[src/rtl/ex_result_if.sv]
// Execute-result handshake bundle: FU result channels in, one selected result out to WB.
interface ex_result_if #(
  parameter int DATA_W = 32,
  parameter int NUM_FU = 6,
  parameter int TAG_W  = 5
);
  logic [NUM_FU-1:0]        fu_valid_i;
  logic [NUM_FU*DATA_W-1:0] fu_data_i;
  logic [TAG_W-1:0]         rd_tag_i;
  logic                     wen_i;
  logic                     in_ready_o;
  logic                     out_valid_o;
  logic [DATA_W-1:0]        out_data_o;
  logic [TAG_W-1:0]         out_tag_o;
  logic                     out_wen_o;
  logic                     out_ready_i;
  logic                     err_o;

  modport master (
    output fu_valid_i, fu_data_i, rd_tag_i, wen_i, out_ready_i,
    input  in_ready_o, out_valid_o, out_data_o, out_tag_o, out_wen_o, err_o
  );
  modport slave (
    input  fu_valid_i, fu_data_i, rd_tag_i, wen_i, out_ready_i,
    output in_ready_o, out_valid_o, out_data_o, out_tag_o, out_wen_o, err_o
  );
endinterface

[src/rtl/ex_result_stage.sv]
// EX result register: priority-select one FU channel into a main+skid buffer toward WB.
// Optional multi-hot check enabled by EX_RESULT_ONEHOT_CHK_EN (sticky err_o).
module ex_result_stage #(
  parameter int DATA_W    = 32,
  parameter int NUM_FU    = 6,
  parameter int TAG_W     = 5,
  parameter int BYPASS_CH = 4
) (
  input logic        clk,
  input logic        rst,
  ex_result_if.slave bus
);
  typedef struct packed {
    logic [DATA_W-1:0] data;
    logic [TAG_W-1:0]  tag;
    logic              wen;
  } entry_t;

  localparam logic [NUM_FU-1:0] ONE_V = NUM_FU'(1);

  logic [NUM_FU-1:0] win_oh;
  logic              any_v, byp_hit, accept, drain, out_valid;
  entry_t            in_e, m_q, m_d, s_q, s_d;
  logic              m_v_q, m_v_d, s_v_q, s_v_d;

  // Isolate the lowest set bit: it is the priority winner.
  always_comb begin
    win_oh    = bus.fu_valid_i & (~bus.fu_valid_i + ONE_V);
    any_v     = |bus.fu_valid_i;
    in_e.data = '0;
    in_e.tag  = bus.rd_tag_i;
    in_e.wen  = bus.wen_i;
    for (int k = 0; k < NUM_FU; k++)
      if (win_oh[k]) in_e.data = in_e.data | bus.fu_data_i[k*DATA_W +: DATA_W];
  end

  // Bypass is only legal with an empty buffer, otherwise it would overtake M.
  generate
    if (BYPASS_CH >= 0 && BYPASS_CH < NUM_FU) begin : g_byp
      assign byp_hit = ~m_v_q & win_oh[BYPASS_CH];
    end else begin : g_nobyp
      assign byp_hit = 1'b0;
    end
  endgenerate

  assign out_valid       = m_v_q | byp_hit;
  assign accept          = any_v & ~s_v_q;
  assign drain           = out_valid & bus.out_ready_i;
  assign bus.in_ready_o  = ~s_v_q;
  assign bus.out_valid_o = out_valid;
  assign bus.out_data_o  = byp_hit ? in_e.data : m_q.data;
  assign bus.out_tag_o   = byp_hit ? in_e.tag  : m_q.tag;
  assign bus.out_wen_o   = byp_hit ? in_e.wen  : m_q.wen;

  always_comb begin
    m_d   = m_q;
    s_d   = s_q;
    m_v_d = m_v_q;
    s_v_d = s_v_q;
    if (s_v_q) begin
      if (drain) begin
        m_d   = s_q;
        s_v_d = 1'b0;
      end
    end else if (m_v_q) begin
      if (accept && drain) begin
        m_d = in_e;
      end else if (accept) begin
        s_d   = in_e;
        s_v_d = 1'b1;
      end else if (drain) begin
        m_v_d = 1'b0;
      end
    end else if (accept && !(byp_hit && bus.out_ready_i)) begin
      m_d   = in_e;
      m_v_d = 1'b1;
    end
  end

  always_ff @(posedge clk) begin
    if (!rst) begin
      m_q   <= '0;
      s_q   <= '0;
      m_v_q <= 1'b0;
      s_v_q <= 1'b0;
    end else begin
      m_q   <= m_d;
      s_q   <= s_d;
      m_v_q <= m_v_d;
      s_v_q <= s_v_d;
    end
  end

`ifdef EX_RESULT_ONEHOT_CHK_EN
  logic multi_v, err_q, err_d;
  assign multi_v = |(bus.fu_valid_i & ~win_oh);
  assign err_d   = err_q | (accept & multi_v);
  always_ff @(posedge clk) begin
    if (!rst) err_q <= 1'b0;
    else      err_q <= err_d;
  end
  assign bus.err_o = err_q;
`else
  assign bus.err_o = 1'b0;
`endif
endmodule

[src/flat_wrapper.sv]
// flat-port wrapper written by rule: the top's interface ports become plain ports
module ex_result_stage_flat 
#(
  parameter int DATA_W    = 32,
  parameter int NUM_FU    = 6,
  parameter int TAG_W     = 5,
  parameter int BYPASS_CH = 4
)
  (clk, rst, bus_fu_valid_i, bus_fu_data_i, bus_rd_tag_i, bus_wen_i, bus_out_ready_i, bus_in_ready_o, bus_out_valid_o, bus_out_data_o, bus_out_tag_o, bus_out_wen_o, bus_err_o);
  ex_result_if #(.DATA_W(DATA_W), .NUM_FU(NUM_FU), .TAG_W(TAG_W)) bus_i ();
  input logic clk;
  input logic rst;
  input wire logic [$bits(bus_i.fu_valid_i)-1:0] bus_fu_valid_i;
  input wire logic [$bits(bus_i.fu_data_i)-1:0] bus_fu_data_i;
  input wire logic [$bits(bus_i.rd_tag_i)-1:0] bus_rd_tag_i;
  input wire logic [$bits(bus_i.wen_i)-1:0] bus_wen_i;
  input wire logic [$bits(bus_i.out_ready_i)-1:0] bus_out_ready_i;
  output wire logic [$bits(bus_i.in_ready_o)-1:0] bus_in_ready_o;
  output wire logic [$bits(bus_i.out_valid_o)-1:0] bus_out_valid_o;
  output wire logic [$bits(bus_i.out_data_o)-1:0] bus_out_data_o;
  output wire logic [$bits(bus_i.out_tag_o)-1:0] bus_out_tag_o;
  output wire logic [$bits(bus_i.out_wen_o)-1:0] bus_out_wen_o;
  output wire logic [$bits(bus_i.err_o)-1:0] bus_err_o;
  assign bus_i.fu_valid_i = bus_fu_valid_i;
  assign bus_i.fu_data_i = bus_fu_data_i;
  assign bus_i.rd_tag_i = bus_rd_tag_i;
  assign bus_i.wen_i = bus_wen_i;
  assign bus_i.out_ready_i = bus_out_ready_i;
  assign bus_in_ready_o = bus_i.in_ready_o;
  assign bus_out_valid_o = bus_i.out_valid_o;
  assign bus_out_data_o = bus_i.out_data_o;
  assign bus_out_tag_o = bus_i.out_tag_o;
  assign bus_out_wen_o = bus_i.out_wen_o;
  assign bus_err_o = bus_i.err_o;
  ex_result_stage #(.DATA_W(DATA_W), .NUM_FU(NUM_FU), .TAG_W(TAG_W), .BYPASS_CH(BYPASS_CH)) u_core (.clk(clk), .rst(rst), .bus(bus_i));
endmodule
[config.mk]
export PLATFORM = ihp-sg13g2
export DESIGN_NAME = ex_result_stage_flat
export DESIGN_NICKNAME = d
export VERILOG_FILES = /design/src/rtl/ex_result_if.sv /design/src/rtl/ex_result_stage.sv /design/src/flat_wrapper.sv
export SDC_FILE = /design/constraint.sdc
export NUM_CORES = 1
export LEC_CHECK = 0
export BUFFER_PORTS_ARGS = -buffer_cell sg13g2_buf_2
export CORE_UTILIZATION = 52
export CTS_CLUSTER_SIZE = 8
export DETAILED_ROUTE_END_ITERATION = 7
export PLACE_DENSITY = 0.85
export SLEW_MARGIN = 20
export SYNTH_ARGS = -nofsm -noshare
export SYNTH_HDL_FRONTEND = slang
export SYNTH_SLANG_ARGS = --single-unit
[constraint.sdc]
create_clock -name clk -period 1.4 [get_ports clk]
set_input_delay 0.14 -clock clk [delete_from_list [all_inputs] [get_ports clk]]
set_output_delay 0.14 -clock clk [all_outputs]
set_load 0.05 [all_outputs]
## Yosys cells after proc, flatten, opt, wreduce, memory -nomap -nowiden

Index checks and enable logic that the tools add are counted.

- Input bits: 207
- Bits in latches: 0
- Logic and storage cells: 56
- Memory bits (writable): 0
- Memories: 0
- ROM bits: 0
- Output and inout port bits: 41
- Bits in registers: 78

- Equality and inequality tests: 2
- Mux-type cells: 23
- Bitwise gates (word level): 14
- $mul: 0
- Divide/modulo/power cells: 0
- Order comparisons: 0
- Reduce and logical (&&, ||, !) cells: 8
- Add/subtract/negate cells: 1
- Shift operators: 0

Operators with widths:

| cell | number |
|---|---|
| 2-to-1 mux 32 bit | 7 |
| 2-to-1 mux 38 bit | 5 |
| bitwise OR 32 bit | 5 |
| 2-to-1 mux 1 bit | 10 |
| adder 6 x 1 -> 6 bit (second input constant) | 1 |
| AND 6 bit | 1 |
| inverter 6 bit | 1 |
| OR reduction 6 bit | 1 |
| 2-to-1 mux 5 bit | 1 |
| AND reduction 4 bit | 1 |
| AND 1 bit | 3 |
| logical AND 1 bit | 3 |
| inequality test 3 bit (second input constant) | 1 |
| inverter 1 bit | 3 |
| AND reduction 3 bit | 1 |
| nonzero test 3 bit | 1 |
| inequality test 2 x 1 -> 1 bit (second input constant) | 1 |
| zero test 1 bit | 1 |
| bitwise OR 1 bit | 1 |

## Logic depth before layout (Yosys ltp)

Gate-level depths: netlist (run 1).

- Depth after elaboration: 17
- Depth in mapped cells: 10
- Gate-level depth less buffers: 5

## Least setup slack after synthesis (run 1)

OpenSTA, ideal clock, no wires.

- Kind: input port to output port
- Start point: input bus_fu_valid_i[3]
- End point: output bus_out_data_o[30]
- Data required time: 1.260 ns
- Buffers on the path: 3
- Stages: 7
- Data arrival time: 1.220 ns
- Slack: 0.040 ns
- Path through: buf_4 > or4_1 > buf_2 > nor3_2 > buf_1 > nor2_1 > a21oi_1

- Word-level cells in the longest chain between the ends: 9

Ends and longest elaborated chain:

| item | line | source |
|---|---|---|
| start, declared | flat_wrapper.sv:13 | `input wire logic [$bits(bus_i.fu_valid_i)-1:0] bus_fu_valid_i;` |
| inverter 6 bit | ex_result_stage.sv:28 | `win_oh = bus.fu_valid_i & (~bus.fu_valid_i + ONE_V);` |
| adder 6 x 1 -> 6 bit | ex_result_stage.sv:28 |  |
| AND 6 bit (*) | ex_result_stage.sv:28 |  |
| 2-to-1 mux 32 bit | ex_result_stage.sv:34 | `if (win_oh[k]) in_e.data = in_e.data \| bus.fu_data_i[k*DATA_W +: DATA_W];` |
| bitwise OR 32 bit | ex_result_stage.sv:34 |  |
| 2-to-1 mux 32 bit | ex_result_stage.sv:34 |  |
| bitwise OR 32 bit | ex_result_stage.sv:34 |  |
| 2-to-1 mux 32 bit | ex_result_stage.sv:34 |  |
| 2-to-1 mux 32 bit (*) | ex_result_stage.sv:51 | `assign bus.out_data_o = byp_hit ? in_e.data : m_q.data;` |
| end, declared | flat_wrapper.sv:20 | `output wire logic [$bits(bus_i.out_data_o)-1:0] bus_out_data_o;` |

Mark *: on every way between the ends. The rest lies on a longest branch, timed or not.

## Final worst setup path (run 1)

- Start point: input bus_fu_valid_i[1]
- End point: output bus_out_data_o[20]

- Word-level cells in the longest chain between the ends: 13

Ends and longest elaborated chain:

| item | line |
|---|---|
| inverter 6 bit | ex_result_stage.sv:28 |
| adder 6 x 1 -> 6 bit | ex_result_stage.sv:28 |
| AND 6 bit (*) | ex_result_stage.sv:28 |
| 2-to-1 mux 32 bit | ex_result_stage.sv:34 |
| bitwise OR 32 bit | ex_result_stage.sv:34 |
| 2-to-1 mux 32 bit | ex_result_stage.sv:34 |
| bitwise OR 32 bit | ex_result_stage.sv:34 |
| 2-to-1 mux 32 bit | ex_result_stage.sv:34 |
| bitwise OR 32 bit | ex_result_stage.sv:34 |
| 2-to-1 mux 32 bit | ex_result_stage.sv:34 |
| bitwise OR 32 bit | ex_result_stage.sv:34 |
| 2-to-1 mux 32 bit | ex_result_stage.sv:34 |
| 2-to-1 mux 32 bit (*) | ex_result_stage.sv:51 |

Marks and branches as above.

==> impl_results.html, run 1 <==
<table>
<tr><th>Metric</th><th>Value</th></tr>
<tr><th colspan="2">Floorplan</th></tr>
<tr><td>Die ar.</td><td>31,700 um^2</td></tr>
<tr><td>Overall die width</td><td>~180 um</td></tr>
<tr><td>Number of rows in the core area</td><td>37</td></tr>
<tr><td>Placeable core region</td><td>between 15,000 and 20,000 um^2</td></tr>
<tr><td>Starting density of the core</td><td>53.4%</td></tr>
<tr><td>Die Ht</td><td>approximately 180 um</td></tr>
<tr><td>Top-level I/O count</td><td>approximately 250</td></tr>
<tr><td>Well-Tap Cells</td><td>0</td></tr>
<tr><th colspan="2">Worst setup path</th></tr>
<tr><td>Worst setup EP type</td><td>output port</td></tr>
<tr><td>R2r startpoint</td><td>u_core.s_v_q</td></tr>
<tr><td>Source of the critical timing path</td><td>bus_fu_valid_i[1]</td></tr>
<tr><td>CP max FO</td><td>6</td></tr>
<tr><td>Worst R2R Path Depth</td><td>6</td></tr>
<tr><td>Critical path's largest stage delay</td><td>around 0.23 ns</td></tr>
<tr><td>Count of cell instances traversed by the critical path</td><td>8</td></tr>
<tr><td>Slack of the worst reg-to-reg path</td><td>around 0.080 ns</td></tr>
<tr><td>Crit path buf inv count</td><td>5</td></tr>
<tr><td>Series of cell instances along the critical path</td><td>buf_4 &gt; or4_1 &gt; buf_8 &gt; nor3_2 &gt; buf_8 &gt; buf_1 &gt; mux2_1 &gt; buf_4</td></tr>
<tr><td>Capture point of the critical path</td><td>bus_out_data_o[20]</td></tr>
<tr><td>Endpoint of the worst-slack reg-to-reg timing path</td><td>u_core.m_q[26]</td></tr>
<tr><td>Kind of critical path</td><td>in -&gt; out</td></tr>
<tr><td>Required time of the critical path</td><td>around 1.3 ns</td></tr>
<tr><td>Crit start category</td><td>input pin</td></tr>
<tr><td>Master of the slowest instance on the critical path</td><td>sg13g2_or4_1</td></tr>
<tr><td>Largest delay contributor family on the critical path</td><td>buffers and inverters</td></tr>
<tr><td>Endpoint arrival time on the critical path</td><td>between 1 and 1.5 ns</td></tr>
<tr><th colspan="2">GRT</th></tr>
<tr><td>Initial antenna violation count</td><td>0</td></tr>
<tr><td>Total track usage</td><td>between 10% and 20%</td></tr>
<tr><td>Number of global-route vias before repair</td><td>6,903</td></tr>
<tr><td>Largest net degree at the start of global routing</td><td>17</td></tr>
<tr><td>Total grt overflow</td><td>0</td></tr>
<tr><td>First-pass GRT wire length</td><td>between 40,000 and 50,000 um</td></tr>
<tr><th colspan="2">Drt</th></tr>
<tr><td>Via count</td><td>7,195</td></tr>
<tr><td>DRT iter0 DRCs</td><td>between 500 and 600</td></tr>
<tr><td>Number of detailed-route iterations in the first pass</td><td>4</td></tr>
<tr><td>Remaining design rule violation count</td><td>0</td></tr>
<tr><td>Total wire length after detailed routing</td><td>approximately 33,000 um</td></tr>
<tr><td>Routed length per instance</td><td>around 28 um</td></tr>
<tr><td>Number of nets with antenna violations after routing</td><td>0</td></tr>
<tr><td>Average vias per placed instance</td><td>~6</td></tr>
<tr><th colspan="2">Cells and area</th></tr>
<tr><td>Final standard cell area without fillers</td><td>15,600 um^2</td></tr>
<tr><td>Most frequent standard cell in the layout excluding fill and tap cells</td><td>sg13g2_buf_2</td></tr>
<tr><td>Syn-to-layout area delta</td><td>46.7%</td></tr>
<tr><td>Combined area of the multi-input logic cells</td><td>about 5900 um^2</td></tr>
<tr><td>Reg area</td><td>between 3000 and 4000 um^2</td></tr>
<tr><td># nets final</td><td>between 1,000 and 1,500</td></tr>
<tr><td>Fraction of layout instances using a drive strength above 1</td><td>slightly below 30%</td></tr>
<tr><td>Number of antenna cells inserted</td><td>0</td></tr>
<tr><td>Fill cell total of the finished layout</td><td>852</td></tr>
<tr><td>Commonest non-fill, non-tap cells in the layout</td><td>sg13g2_buf_2 (246), sg13g2_nand3_1 (126), sg13g2_buf_1 (107), sg13g2_o21ai_1 (99), sg13g2_tiehi (78)</td></tr>
<tr><th colspan="2">Yosys</th></tr>
<tr><td>Warnings, synthesis</td><td>1</td></tr>
<tr><td>Post-Syn Area</td><td>roughly 11,000 um^2</td></tr>
<tr><td>Synth unique cells</td><td>29</td></tr>
<tr><td>Most area-consuming cells after synthesis</td><td>sg13g2_dfrbpq_1 (36%), sg13g2_nand3_1 (11%), sg13g2_o21ai_1 (8.4%)</td></tr>
<tr><td>Synthesized area divided by synthesized cell count</td><td>approximately 14 um^2</td></tr>
<tr><td>Gate count of the mapped netlist</td><td>approximately 750</td></tr>
<tr><td>Cell taking the most area after synthesis</td><td>sg13g2_dfrbpq_1</td></tr>
<tr><td>Area fraction of the dominant cell type after synthesis</td><td>35.9%</td></tr>
<tr><td>Number of synthesized register bits</td><td>just under 80</td></tr>
<tr><td>Portion of the post-synthesis area used by sequential elements</td><td>a little over a third</td></tr>
<tr><th colspan="2">Placed design</th></tr>
<tr><td>Placed wire-length estimate after detailed placement</td><td>roughly 26,000 um</td></tr>
<tr><td>Post-DP Area</td><td>~14,000 um^2</td></tr>
<tr><td>Quantity of I/O buffers inserted on ports</td><td>~250</td></tr>
<tr><td>Routability cong.</td><td>~0.65</td></tr>
<tr><th colspan="2">Timing</th></tr>
<tr><td>Count of pins over their slew limit</td><td>0</td></tr>
<tr><td>Time the final worst path needs with I/O delays and setup</td><td>approximately 1.4 ns</td></tr>
<tr><td>Maximum clock skew at final layout</td><td>approximately 0.011 ns</td></tr>
<tr><td>Worst-margin pin slew</td><td>around 0.24 ns</td></tr>
<tr><td>Pins over their fanout limit</td><td>1</td></tr>
<tr><td>Post-route clock period utilization</td><td>99.6%</td></tr>
<tr><td>FMAX</td><td>around 720 MHz</td></tr>
<tr><td>Worst rel slew slack</td><td>roughly nine tenths</td></tr>
<tr><td>Final hold violation count</td><td>0</td></tr>
<tr><td>Total negative slack</td><td>0 ns</td></tr>
<tr><td>Final Setup Violations</td><td>0</td></tr>
<tr><th colspan="2">Job</th></tr>
<tr><td>Maximum capacitance violations</td><td>0</td></tr>
<tr><th colspan="2">Clock network</th></tr>
<tr><td>Buffers from clock root to sink, at most</td><td>2</td></tr>
<tr><td>TritonCTS clock tree</td><td>done</td></tr>
<tr><td>Clock sink count</td><td>78</td></tr>
<tr><td>Total CTS buffers</td><td>17</td></tr>
<tr><td>Number of buffers inserted for hold repair after clock tree synthesis</td><td>0</td></tr>
<tr><td>Buffer cell driving the clock tree root</td><td>sg13g2_buf_8</td></tr>
<tr><td>Clock-pin slew on the worst setup and hold paths</td><td>0.03 ns</td></tr>
<tr><td>H-tree depth</td><td>4</td></tr>
<tr><td>Source-to-sink clock delay at the later pin of the worst-skew pair</td><td>about 0.30 ns</td></tr>
<tr><th colspan="2">Power</th></tr>
<tr><td>Proportion of total power due to net switching</td><td>between 20% and 30%</td></tr>
<tr><td>Comb power frac</td><td>22.0%</td></tr>
<tr><td>Internal power component</td><td>between 5 and 6 mW</td></tr>
<tr><td>Total power per unit cell area</td><td>478 nW/um^2</td></tr>
<tr><td>Sw Pwr</td><td>about 1.7 mW</td></tr>
<tr><td>Share of total power in sequential cells</td><td>between 40 and 50%</td></tr>
<tr><td>Lkg Pwr</td><td>just over 400 nW</td></tr>
<tr><td>Clock network fraction of design power</td><td>32.9%</td></tr>
<tr><td>Maximum VDD drop</td><td>14,400 uV</td></tr>
<tr><th colspan="2">Status</th></tr>
<tr><td>Failing checks</td><td>fanout limit</td></tr>
<tr><td>Outcome</td><td>finished, violations left</td></tr>
<tr><th colspan="2">Worst hold path</th></tr>
<tr><td>Class of the tightest hold or removal check</td><td>in -&gt; reg</td></tr>
</table>
## synth_stat cells, drive strengths merged
library cell,instances
a21o,32
a21oi,43
a221oi,1
a22oi,1
and2,2
and3,1
buf,84
dfrbpq,78
inv,5
mux2,43
nand2,14
nand2b,32
nand3,126
nand3b,32
nand4,31
nor2,73
nor2b,39
nor3,8
nor4,3
o21ai,99
or2,3
or4,2
tiehi,1
tielo,1
## area by class of cell
class / instances / share of cell area [%]
timing repair buffer: 431 / 29.1
tie: 79 / 3.67
multi-input combinational: 585 / 37.8
clock inverter: 2 / 0.0696
sequential: 78 / 24.5
inverter: 5 / 0.174
clock buffer: 17 / 4.79
## metrics by stage
step                      setup slack, ns  total power [mW]  util, %  instances  hold slack [ns]
after floorplan                    0.0400              4.29        -        831            0.246
after global placement           -0.00851              4.83     71.7       1161            0.274
after detailed placement          -0.0472              4.87     71.7       1161            0.280
after CTS                         -0.0202              7.33     75.6       1180           0.0256
after global routing              -0.0368              7.70     78.4       1197           0.0142
final                             0.00516              7.47     78.4       1197           0.0390
## per-layer routing
metal,up-vias,wire length [um],global-route usage (%)
Metal5,-,7,0
Metal4,2,1790,0.314
Metal3,337,14600,21.1
Metal2,3317,17000,33.1
Metal1,3539,-,-
## power by group through the flow
| stage | registers [mW] | clock network [mW] | logic [mW] |
|---|---|---|---|
| 6_report | 3.37 | 2.46 | 1.65 |
| 5_1_grt | 3.38 | 2.56 | 1.76 |
| 4_1_cts | 3.36 | 2.47 | 1.50 |
| 3_5_place_dp | 3.38 | 0 | 1.48 |
| 3_3_place_gp | 3.38 | 0 | 1.45 |
| 2_1_floorplan | 3.35 | 0 | 0.933 |
## flip-flops by register name (all words and copies together), names as in the netlist
register / count
u_core.m_q: 38
u_core.s_v_q: 1
u_core.s_q: 38
u_core.m_v_q: 1
## how the worst min path moves through the flow
stage | startpoint | endpoint | cells past startpoint
floorplan | bus_wen_i | u_core.s_q[0] | 2
global placement | u_core.m_q[28] | u_core.m_q[28] | 2
detailed placement | u_core.m_q[37] | u_core.m_q[37] | 2
CTS | bus_rd_tag_i[1] | u_core.s_q[2] | 3
global route | bus_rd_tag_i[4] | u_core.s_q[5] | 3
finish | bus_rd_tag_i[1] | u_core.s_q[2] | 3
## repair_timing
item / 4_1_cts / 5_1_grt
setup buffers: 0 / 18
pin swaps: 3 / 21
endpoints found under the setup margin: 29 / 39
resized for setup: 4 / 73
gates cloned: 0 / 0
## logic make-up after synthesis
kind of cell           after synthesis  synth area share (%)
and+or+nand+nor                    366                  31.9
AOI/OAI and AO/OA                  176                  16.1
buffers and inverters               89                  8.62
DFF                                 78                  35.9
muxes                               43                  7.32
other                                2                 0.136
## tightest hold or removal path, stage by stage
cell	delay, ns
sg13g2_buf_2	0.07
sg13g2_nand2_1	0.04
sg13g2_a21oi_1	0.05
(Power assumes the default switching activity.)
==> run 2, diff against run 1 <==
Settings changed: BUFFER_PORTS_ARGS -buffer_cell sg13g2_buf_2 to -buffer_cell sg13g2_buf_4.
==> run 2 against run 1 <==
Net effect: the run still ends with fanout limit unresolved; maximum frequency up 2.9%; cell count is 1.1% lower; critical path depth grew 1; sequential share of layout area decreased by 1.2 points; sequential power about the same; design area increased by 5.3%; critical path type unchanged; die area unchanged; hold slack worse by 0.0059 ns; register-to-register slack gained 0.03 ns; clock-buffer cell count unchanged.
==> impl_results.html, run 2 (same netlist as run 1, synthesis figures left out) <==
<table>
<tr><th>Metric</th><th>Value</th></tr>
<tr><th colspan="2">Status</th></tr>
<tr><td>Outcome</td><td>finished, violations left</td></tr>
<tr><td>Failing checks</td><td>fanout limit</td></tr>
<tr><th colspan="2">Cells and area</th></tr>
<tr><td>Regs by FF count</td><td>u_core.m_q x38, u_core.s_q x38</td></tr>
<tr><td>Syn-to-layout area delta</td><td>54.4%</td></tr>
<tr><td>Number of antenna cells inserted</td><td>0</td></tr>
<tr><td># nets final</td><td>~1,400</td></tr>
<tr><td>Most frequent standard cell in the layout excluding fill and tap cells</td><td>sg13g2_buf_4</td></tr>
<tr><td>Fraction of layout instances using a drive strength above 1</td><td>28.2%</td></tr>
<tr><td>Final core utilization</td><td>around 83%</td></tr>
<tr><td>Fill cell total of the finished layout</td><td>between 700 and 800</td></tr>
<tr><td>Post-route insts no fill</td><td>roughly 1,200</td></tr>
<tr><td>Commonest non-fill, non-tap cells in the layout</td><td>sg13g2_buf_4 (259), sg13g2_nand3_1 (126), sg13g2_buf_1 (108), sg13g2_o21ai_1 (99), sg13g2_tiehi (78)</td></tr>
<tr><th colspan="2">Timing</th></tr>
<tr><td>Final Setup Violations</td><td>0</td></tr>
<tr><td>Count of pins over their slew limit</td><td>0</td></tr>
<tr><td>Post-route clock period utilization</td><td>between 90% and 100%</td></tr>
<tr><td>Setup repair after global routing missed its margin</td><td>true</td></tr>
<tr><td>Worst rel slew slack</td><td>91.9%</td></tr>
<tr><td>Maximum clock skew at final layout</td><td>around 0.0034 ns</td></tr>
<tr><td>Worst-margin pin slew</td><td>0.202 ns</td></tr>
<tr><td>Pins over their fanout limit</td><td>1</td></tr>
<tr><td>Final hold violation count</td><td>0</td></tr>
<tr><td>PnR worst setup slack</td><td>~0.044 ns</td></tr>
<tr><td>FMAX</td><td>about 740 MHz</td></tr>
<tr><td>Time the final worst path needs with I/O delays and setup</td><td>around 1.4 ns</td></tr>
<tr><th colspan="2">Power</th></tr>
<tr><td>Share of total power in sequential cells</td><td>between 40 and 50%</td></tr>
<tr><td>Lkg Pwr</td><td>374 nW</td></tr>
<tr><td>Sw Pwr</td><td>1.68 mW</td></tr>
<tr><td>Maximum VDD drop</td><td>7030 uV</td></tr>
<tr><td>Comb power frac</td><td>22.9%</td></tr>
<tr><td>Clock network fraction of design power</td><td>roughly a third</td></tr>
<tr><td>Proportion of total power due to net switching</td><td>between 20 and 25%</td></tr>
<tr><td>Internal power component</td><td>5.86 mW</td></tr>
<tr><td>Total power per unit cell area</td><td>~460 nW/um^2</td></tr>
<tr><th colspan="2">Drt</th></tr>
<tr><td>DRT iter0 DRCs</td><td>about 400</td></tr>
<tr><td>Number of detailed-route iterations in the first pass</td><td>5</td></tr>
<tr><td>Average vias per placed instance</td><td>between 5 and 6</td></tr>
<tr><td>Routed length per instance</td><td>28.2 um</td></tr>
<tr><td>Total wire length after detailed routing</td><td>~33,000 um</td></tr>
<tr><td>Number of nets with antenna violations after routing</td><td>0</td></tr>
<tr><td>Remaining design rule violation count</td><td>0</td></tr>
<tr><td>Via count</td><td>around 7,000</td></tr>
<tr><th colspan="2">Clock network</th></tr>
<tr><td>TritonCTS clock tree</td><td>done</td></tr>
<tr><td>Clock-pin slew on the worst setup and hold paths</td><td>approximately 0.030 ns</td></tr>
<tr><td>H-tree depth</td><td>4</td></tr>
<tr><td>Total CTS buffers</td><td>17</td></tr>
<tr><td>Source-to-sink clock delay at the later pin of the worst-skew pair</td><td>approximately 0.29 ns</td></tr>
<tr><td>Number of buffers inserted for hold repair after clock tree synthesis</td><td>0</td></tr>
<tr><td>Buffers from clock root to sink, at most</td><td>2</td></tr>
<tr><td>Buffer cell driving the clock tree root</td><td>sg13g2_buf_8</td></tr>
<tr><td>Clock sink count</td><td>slightly below 80</td></tr>
<tr><th colspan="2">Worst setup path</th></tr>
<tr><td>R2r startpoint</td><td>u_core.s_v_q</td></tr>
<tr><td>Crit start category</td><td>input pin</td></tr>
<tr><td>Source of the critical timing path</td><td>bus_fu_valid_i[0]</td></tr>
<tr><td>Slack of the worst reg-to-reg path</td><td>between 0.1 and 0.15 ns</td></tr>
<tr><td>Worst setup EP type</td><td>output port</td></tr>
<tr><td>Kind of critical path</td><td>in -&gt; out</td></tr>
<tr><td>Most common cell type on the critical path</td><td>sg13g2_buf_4</td></tr>
<tr><td>Series of cell instances along the critical path</td><td>buf_4 &gt; buf_4 &gt; buf_2 &gt; buf_1 &gt; nor2b_1 &gt; a21o_1 &gt; nand4_1 &gt; mux2_1 &gt; buf_4</td></tr>
<tr><td>Endpoint arrival time on the critical path</td><td>~1.2 ns</td></tr>
<tr><td>Master of the slowest instance on the critical path</td><td>sg13g2_nand4_1</td></tr>
<tr><td>Worst R2R Path Depth</td><td>6</td></tr>
<tr><td>CP max FO</td><td>8</td></tr>
<tr><td>Required time of the critical path</td><td>1.26 ns</td></tr>
<tr><td>Critical path's largest stage delay</td><td>between 0.15 and 0.2 ns</td></tr>
<tr><td>Endpoint of the worst-slack reg-to-reg timing path</td><td>u_core.m_q[36]</td></tr>
<tr><th colspan="2">Placed design</th></tr>
<tr><td>Routability cong.</td><td>slightly above 0.6</td></tr>
<tr><td>Pre-CTS setup slack</td><td>-0.0149 ns</td></tr>
<tr><td>Placed wire-length estimate after detailed placement</td><td>between 20,000 and 30,000 um</td></tr>
<tr><td>Quantity of I/O buffers inserted on ports</td><td>about 250</td></tr>
<tr><td>Placed Instances</td><td>around 1,200</td></tr>
<tr><th colspan="2">Floorplan</th></tr>
<tr><td>Starting density of the core</td><td>between 50 and 60%</td></tr>
<tr><td>Die ar.</td><td>between 30,000 and 40,000 um^2</td></tr>
<tr><td>Number of rows in the core area</td><td>37</td></tr>
<tr><td>Top-level I/O count</td><td>roughly 250</td></tr>
<tr><td>Placeable core region</td><td>between 15,000 and 20,000 um^2</td></tr>
<tr><td>Overall die width</td><td>178 um</td></tr>
<tr><td>Well-Tap Cells</td><td>0</td></tr>
<tr><td>Die Ht</td><td>~180 um</td></tr>
<tr><th colspan="2">Worst hold path</th></tr>
<tr><td>Worst hold endpoint</td><td>u_core.s_q[1]</td></tr>
<tr><td>Startpoint of the lowest-slack hold path</td><td>bus_rd_tag_i[0]</td></tr>
<tr><td>Class of the tightest hold or removal check</td><td>in -&gt; reg</td></tr>
<tr><td>Worst Hold Depth</td><td>3</td></tr>
<tr><th colspan="2">GRT</th></tr>
<tr><td>Total track usage</td><td>between 10% and 20%</td></tr>
<tr><td>Largest net degree at the start of global routing</td><td>17</td></tr>
<tr><td>Initial antenna violation count</td><td>0</td></tr>
<tr><td>First-pass GRT wire length</td><td>approximately 50,000 um</td></tr>
<tr><td>Number of global-route vias before repair</td><td>approximately 7,000</td></tr>
<tr><td>Total grt overflow</td><td>0</td></tr>
<tr><th colspan="2">Job</th></tr>
<tr><td>Maximum capacitance violations</td><td>0</td></tr>
</table>
## run 2: changes by cell type in the layout (fill, tap and decap cells not counted)
cell,change
sg13g2_buf_8,-13
sg13g2_or2_2,+1
sg13g2_buf_2,-220
sg13g2_buf_4,+221
sg13g2_buf_16,-2
sg13g2_or2_1,-1
sg13g2_buf_1,+1
## run 2: worst max-delay path, delay by kind of cell
family | cells | cell delay, ns
buffers and inverters | 5 | 0.55
and+or+nand+nor | 2 | 0.27
muxes | 1 | 0.16
AOI/OAI and AO/OA | 1 | 0.08
## run 2: what timing repair did
| item | CTS | global route |
|---|---|---|
| setup buffers | 2 | 13 |
| pin swaps | 1 | 14 |
| gates resized for setup | 3 | 14 |
| endpoints found under the setup margin | 33 | 33 |
## run 2: layout make-up
class	count	area, um^2	area share (%)
multi-input cells	585	5900	35.9
repair buffers	418	5370	32.6
flip-flops and latches	78	3820	23.2
clock buffers	17	749	4.55
tie cells	79	573	3.48
inverters	5	27.2	0.165
clock inverters	2	10.9	0.0662
## run 2: how the worst max path moves through the flow
stage	to	slack [ns]	depth (start not counted)
floorplan	bus_out_data_o[30]	0.04	7
CTS	bus_out_data_o[17]	0.004	9
global placement	bus_out_data_o[17]	0.04	9
finish	bus_out_data_o[17]	0.04	9
global route	bus_out_data_o[19]	-0.02	10
detailed placement	u_core.m_q[35]	-0.01	8
## run 2: metrics by stage
step,total power [mW],setup TNS (ns),hold slack (ns),instance area (um^2)
after floorplan,4.29,0,0.246,11200
after global placement,5.02,0,0.275,15500
after detailed placement,5.06,-0.0173,0.280,15500
after CTS,7.50,0,0.0129,16300
after global routing,7.76,-0.100,0.0137,16500
final,7.53,0,0.0330,16500
## run 2: routing by layer
metal	global-route usage, %	wire [um]	up-vias
Metal4	0.400	1800	0
Metal5	0	0	-
Metal1	-	-	3518
Metal3	22.3	15000	312
Metal2	34.3	16600	3180
## run 2: power by group through the flow
stage	registers (mW)	clock network (mW)	logic [mW]
finish	3.37	2.44	1.73
global route	3.38	2.54	1.85
CTS	3.37	2.45	1.69
detailed placement	3.39	0	1.67
global placement	3.38	0	1.64
floorplan	3.35	0	0.933
==> run 3, diff against run 2 <==
Settings changed: CORE_UTILIZATION 52 to 47, PLACE_DENSITY 0.85 to 0.81.
Clock period 1.4 ns to 1.2 ns, I/O delays scaled along.
==> run 3 against run 2 <==
Net effect: the flow finishes with violations (fanout limit, setup timing); clock skew increased by 0.0047 ns; register-to-register slack got worse by 0.28 ns; first-iteration DRC count increased by 6.0%; utilization decreased by 3.0 points; wire length increased by 1.8%; global-route usage decreased by 0.92 points.
==> impl_results.html, run 3 (same netlist as run 1, synthesis figures left out) <==
<table>
<tr><th>Metric</th><th>Value</th></tr>
<tr><th colspan="2">Status</th></tr>
<tr><td>Outcome</td><td>finished, violations left</td></tr>
<tr><td>Failing checks</td><td>fanout limit, setup timing</td></tr>
<tr><th colspan="2">Drt</th></tr>
<tr><td>Routed length on Metal2</td><td>around 18,000 um</td></tr>
<tr><td>WL Metal4</td><td>roughly 1600 um</td></tr>
<tr><td>Routed length per instance</td><td>27.7 um</td></tr>
<tr><td>Average vias per placed instance</td><td>between 5 and 6</td></tr>
<tr><td>Number of nets with antenna violations after routing</td><td>0</td></tr>
<tr><td>Total wire length after detailed routing</td><td>~34,000 um</td></tr>
<tr><td>Remaining design rule violation count</td><td>0</td></tr>
<tr><td>DRT iter0 DRCs</td><td>roughly 420</td></tr>
<tr><td>Via count</td><td>just over 7,000</td></tr>
<tr><td>Number of detailed-route iterations in the first pass</td><td>4</td></tr>
<tr><td>WL Metal3</td><td>about 15,000 um</td></tr>
<tr><th colspan="2">Floorplan</th></tr>
<tr><td>Top-level I/O count</td><td>248</td></tr>
<tr><td>Die Ht</td><td>~190 um</td></tr>
<tr><td>Starting density of the core</td><td>between 40% and 50%</td></tr>
<tr><td>Placeable core region</td><td>roughly 22,000 um^2</td></tr>
<tr><td>Die ar.</td><td>around 34,000 um^2</td></tr>
<tr><td>Overall die width</td><td>about 190 um</td></tr>
<tr><td>Number of rows in the core area</td><td>39</td></tr>
<tr><td>Well-Tap Cells</td><td>0</td></tr>
<tr><th colspan="2">Placed design</th></tr>
<tr><td>Post-DP Area</td><td>between 15,000 and 20,000 um^2</td></tr>
<tr><td>Placed wire-length estimate after detailed placement</td><td>between 20,000 and 30,000 um</td></tr>
<tr><td>Routability cong.</td><td>0.618</td></tr>
<tr><td>Quantity of I/O buffers inserted on ports</td><td>246</td></tr>
<tr><td>Pre-CTS setup slack</td><td>-0.386 ns</td></tr>
<tr><th colspan="2">GRT</th></tr>
<tr><td>Largest net degree at the start of global routing</td><td>17</td></tr>
<tr><td>First-pass GRT wire length</td><td>50,500 um</td></tr>
<tr><td>Total grt overflow</td><td>0</td></tr>
<tr><td>Total track usage</td><td>roughly an eighth</td></tr>
<tr><td>Number of global-route vias before repair</td><td>7,189</td></tr>
<tr><td>Initial antenna violation count</td><td>0</td></tr>
<tr><th colspan="2">Timing</th></tr>
<tr><td>Pins over their fanout limit</td><td>1</td></tr>
<tr><td>Worst rel slew slack</td><td>roughly 90%</td></tr>
<tr><td>FMAX</td><td>between 700 and 800 MHz</td></tr>
<tr><td>Maximum clock skew at final layout</td><td>around 0.008 ns</td></tr>
<tr><td>PnR worst setup slack</td><td>-0.165 ns</td></tr>
<tr><td>Final Setup Violations</td><td>a little under 80</td></tr>
<tr><td>Setup repair after global routing missed its margin</td><td>true</td></tr>
<tr><td>Worst-margin pin slew</td><td>between 0.2 and 0.3 ns</td></tr>
<tr><td>Count of pins over their slew limit</td><td>0</td></tr>
<tr><td>Final hold violation count</td><td>0</td></tr>
<tr><td>Post-route clock period utilization</td><td>114%</td></tr>
<tr><td>Time the final worst path needs with I/O delays and setup</td><td>about 1.4 ns</td></tr>
<tr><th colspan="2">Worst setup path</th></tr>
<tr><td>Kind of critical path</td><td>reg -&gt; reg</td></tr>
<tr><td>Crit start category</td><td>register</td></tr>
<tr><td>Required time of the critical path</td><td>between 1 and 1.5 ns</td></tr>
<tr><td>Endpoint of the worst-slack reg-to-reg timing path</td><td>u_core.m_q[24]</td></tr>
<tr><td>Worst setup EP type</td><td>register</td></tr>
<tr><td>R2r startpoint</td><td>u_core.m_v_q</td></tr>
<tr><td>CP max FO</td><td>4</td></tr>
<tr><td>Endpoint arrival time on the critical path</td><td>around 1.5 ns</td></tr>
<tr><td>Worst R2R Path Depth</td><td>9</td></tr>
<tr><td>Slack of the worst reg-to-reg path</td><td>-0.17 ns</td></tr>
<tr><th colspan="2">Power</th></tr>
<tr><td>Lkg Pwr</td><td>462 nW</td></tr>
<tr><td>Maximum VDD drop</td><td>around 6500 uV</td></tr>
<tr><td>Total power per unit cell area</td><td>just over 500 nW/um^2</td></tr>
<tr><th colspan="2">Cells and area</th></tr>
<tr><td>Final standard cell area without fillers</td><td>roughly 18,000 um^2</td></tr>
<tr><td>Syn-to-layout area delta</td><td>65.4%</td></tr>
<tr><td>Number of antenna cells inserted</td><td>0</td></tr>
<tr><td>Fraction of layout instances using a drive strength above 1</td><td>31.9%</td></tr>
<tr><td>Fill cell total of the finished layout</td><td>slightly above 900</td></tr>
<tr><td># nets final</td><td>between 1,000 and 1,500</td></tr>
<tr><td>Commonest non-fill, non-tap cells in the layout</td><td>sg13g2_buf_4 (249), sg13g2_nand3_1 (126), sg13g2_buf_1 (100), sg13g2_o21ai_1 (99), sg13g2_tiehi (78)</td></tr>
<tr><td>Reg area</td><td>roughly 3800 um^2</td></tr>
<tr><td>Combined area of the multi-input logic cells</td><td>5930 um^2</td></tr>
<tr><td>Most frequent standard cell in the layout excluding fill and tap cells</td><td>sg13g2_buf_4</td></tr>
<tr><td>Regs by FF count</td><td>u_core.m_q x38, u_core.s_q x38</td></tr>
<tr><th colspan="2">Clock network</th></tr>
<tr><td>TritonCTS clock tree</td><td>done</td></tr>
<tr><td>Buffers from clock root to sink, at most</td><td>2</td></tr>
<tr><td>Clock sink count</td><td>between 70 and 80</td></tr>
<tr><td>Source-to-sink clock delay at the later pin of the worst-skew pair</td><td>0.30 ns</td></tr>
<tr><td>Total CTS buffers</td><td>17</td></tr>
<tr><td>H-tree depth</td><td>4</td></tr>
<tr><td>Clock-pin slew on the worst setup and hold paths</td><td>0.03 ns</td></tr>
<tr><td>Buffer cell driving the clock tree root</td><td>sg13g2_buf_8</td></tr>
<tr><th colspan="2">Worst hold path</th></tr>
<tr><td>Worst Hold Depth</td><td>3</td></tr>
<tr><td>Startpoint of the lowest-slack hold path</td><td>bus_rd_tag_i[4]</td></tr>
<tr><td>Class of the tightest hold or removal check</td><td>in -&gt; reg</td></tr>
<tr><td>Worst hold endpoint</td><td>u_core.s_q[5]</td></tr>
<tr><th colspan="2">Job</th></tr>
<tr><td>Maximum capacitance violations</td><td>0</td></tr>
</table>
-- run 3: changes by cell type in the layout (fill, tap and decap cells not counted), sizes merged --
| cell | change |
|---|---|
| buf | +39 |
| dlygate4sd3 | +4 |
-- run 3: worst max-delay path: stages (launching register included) --
cell and delay (ns):
sg13g2_dfrbpq_2 0.19, sg13g2_buf_1 0.08, sg13g2_buf_8 0.08, sg13g2_or2_1 0.13, sg13g2_and2_1 0.09, sg13g2_or4_1 0.22, sg13g2_or2_1 0.16, sg13g2_buf_8 0.10
sg13g2_buf_4 0.08, sg13g2_o21ai_1 0.10
-- run 3: metrics by stage --
step                TNS (ns)  hold slack (ns)  total power [mW]  cells  util [%]
detailed placement    -17.82            0.279              6.03   1190      73.0
finish                 -9.27           0.0229              9.07   1227      79.6
global route          -14.14          0.00127              9.36   1227      79.6
global placement       -6.73            0.275              5.99   1188      73.0
CTS                    -8.44         0.000675              9.02   1221      78.7
floorplan             -0.120            0.226              5.01    831         -
-- run 3: how the worst max path moves through the flow --
stage / from / end / slack [ns]
after floorplan: bus_fu_valid_i[0] / u_core.m_q[10] / -0.004
after global placement: bus_fu_valid_i[0] / bus_out_data_o[16] / -0.11
after detailed placement: bus_fu_valid_i[0] / u_core.m_q[23] / -0.39
after CTS: u_core.m_v_q / bus_out_data_o[8] / -0.16
after global routing: u_core.m_v_q / u_core.m_q[29] / -0.23
final: u_core.m_v_q / u_core.m_q[24] / -0.17
-- run 3: where the power goes --
part / switching (mW) / internal (mW)
Sequential: 0.0864 / 3.84
Combinational: 1.06 / 1.24
Clock: 0.848 / 2.00
Total: 2.00 / 7.07
-- run 3: layer usage --
metal	up-vias	part of all wire (%)	global-route usage, %
Metal1	3604	-	-
Metal2	3224	52	32.8
Metal3	250	43	20.0
Metal4	0	4.6	0.547
Metal5	-	0	0
-- run 3: cell type report --
class	count	area share (%)
clock inverters	2	0.0618
flip-flops and latches	78	21.7
tie cells	79	3.25
clock buffers	17	4.25
repair buffers	461	36.9
inverters	5	0.154
multi-input cells	585	33.6
-- run 3: what timing repair did --
action / CTS / global route
setup buffers: 8 / 7
endpoints found under the setup margin: 75 / 79
gates resized for setup: 43 / 21
hold buffers: 4 / 0
pin swaps: 15 / 21
hold endpoints to repair: 4 / 0
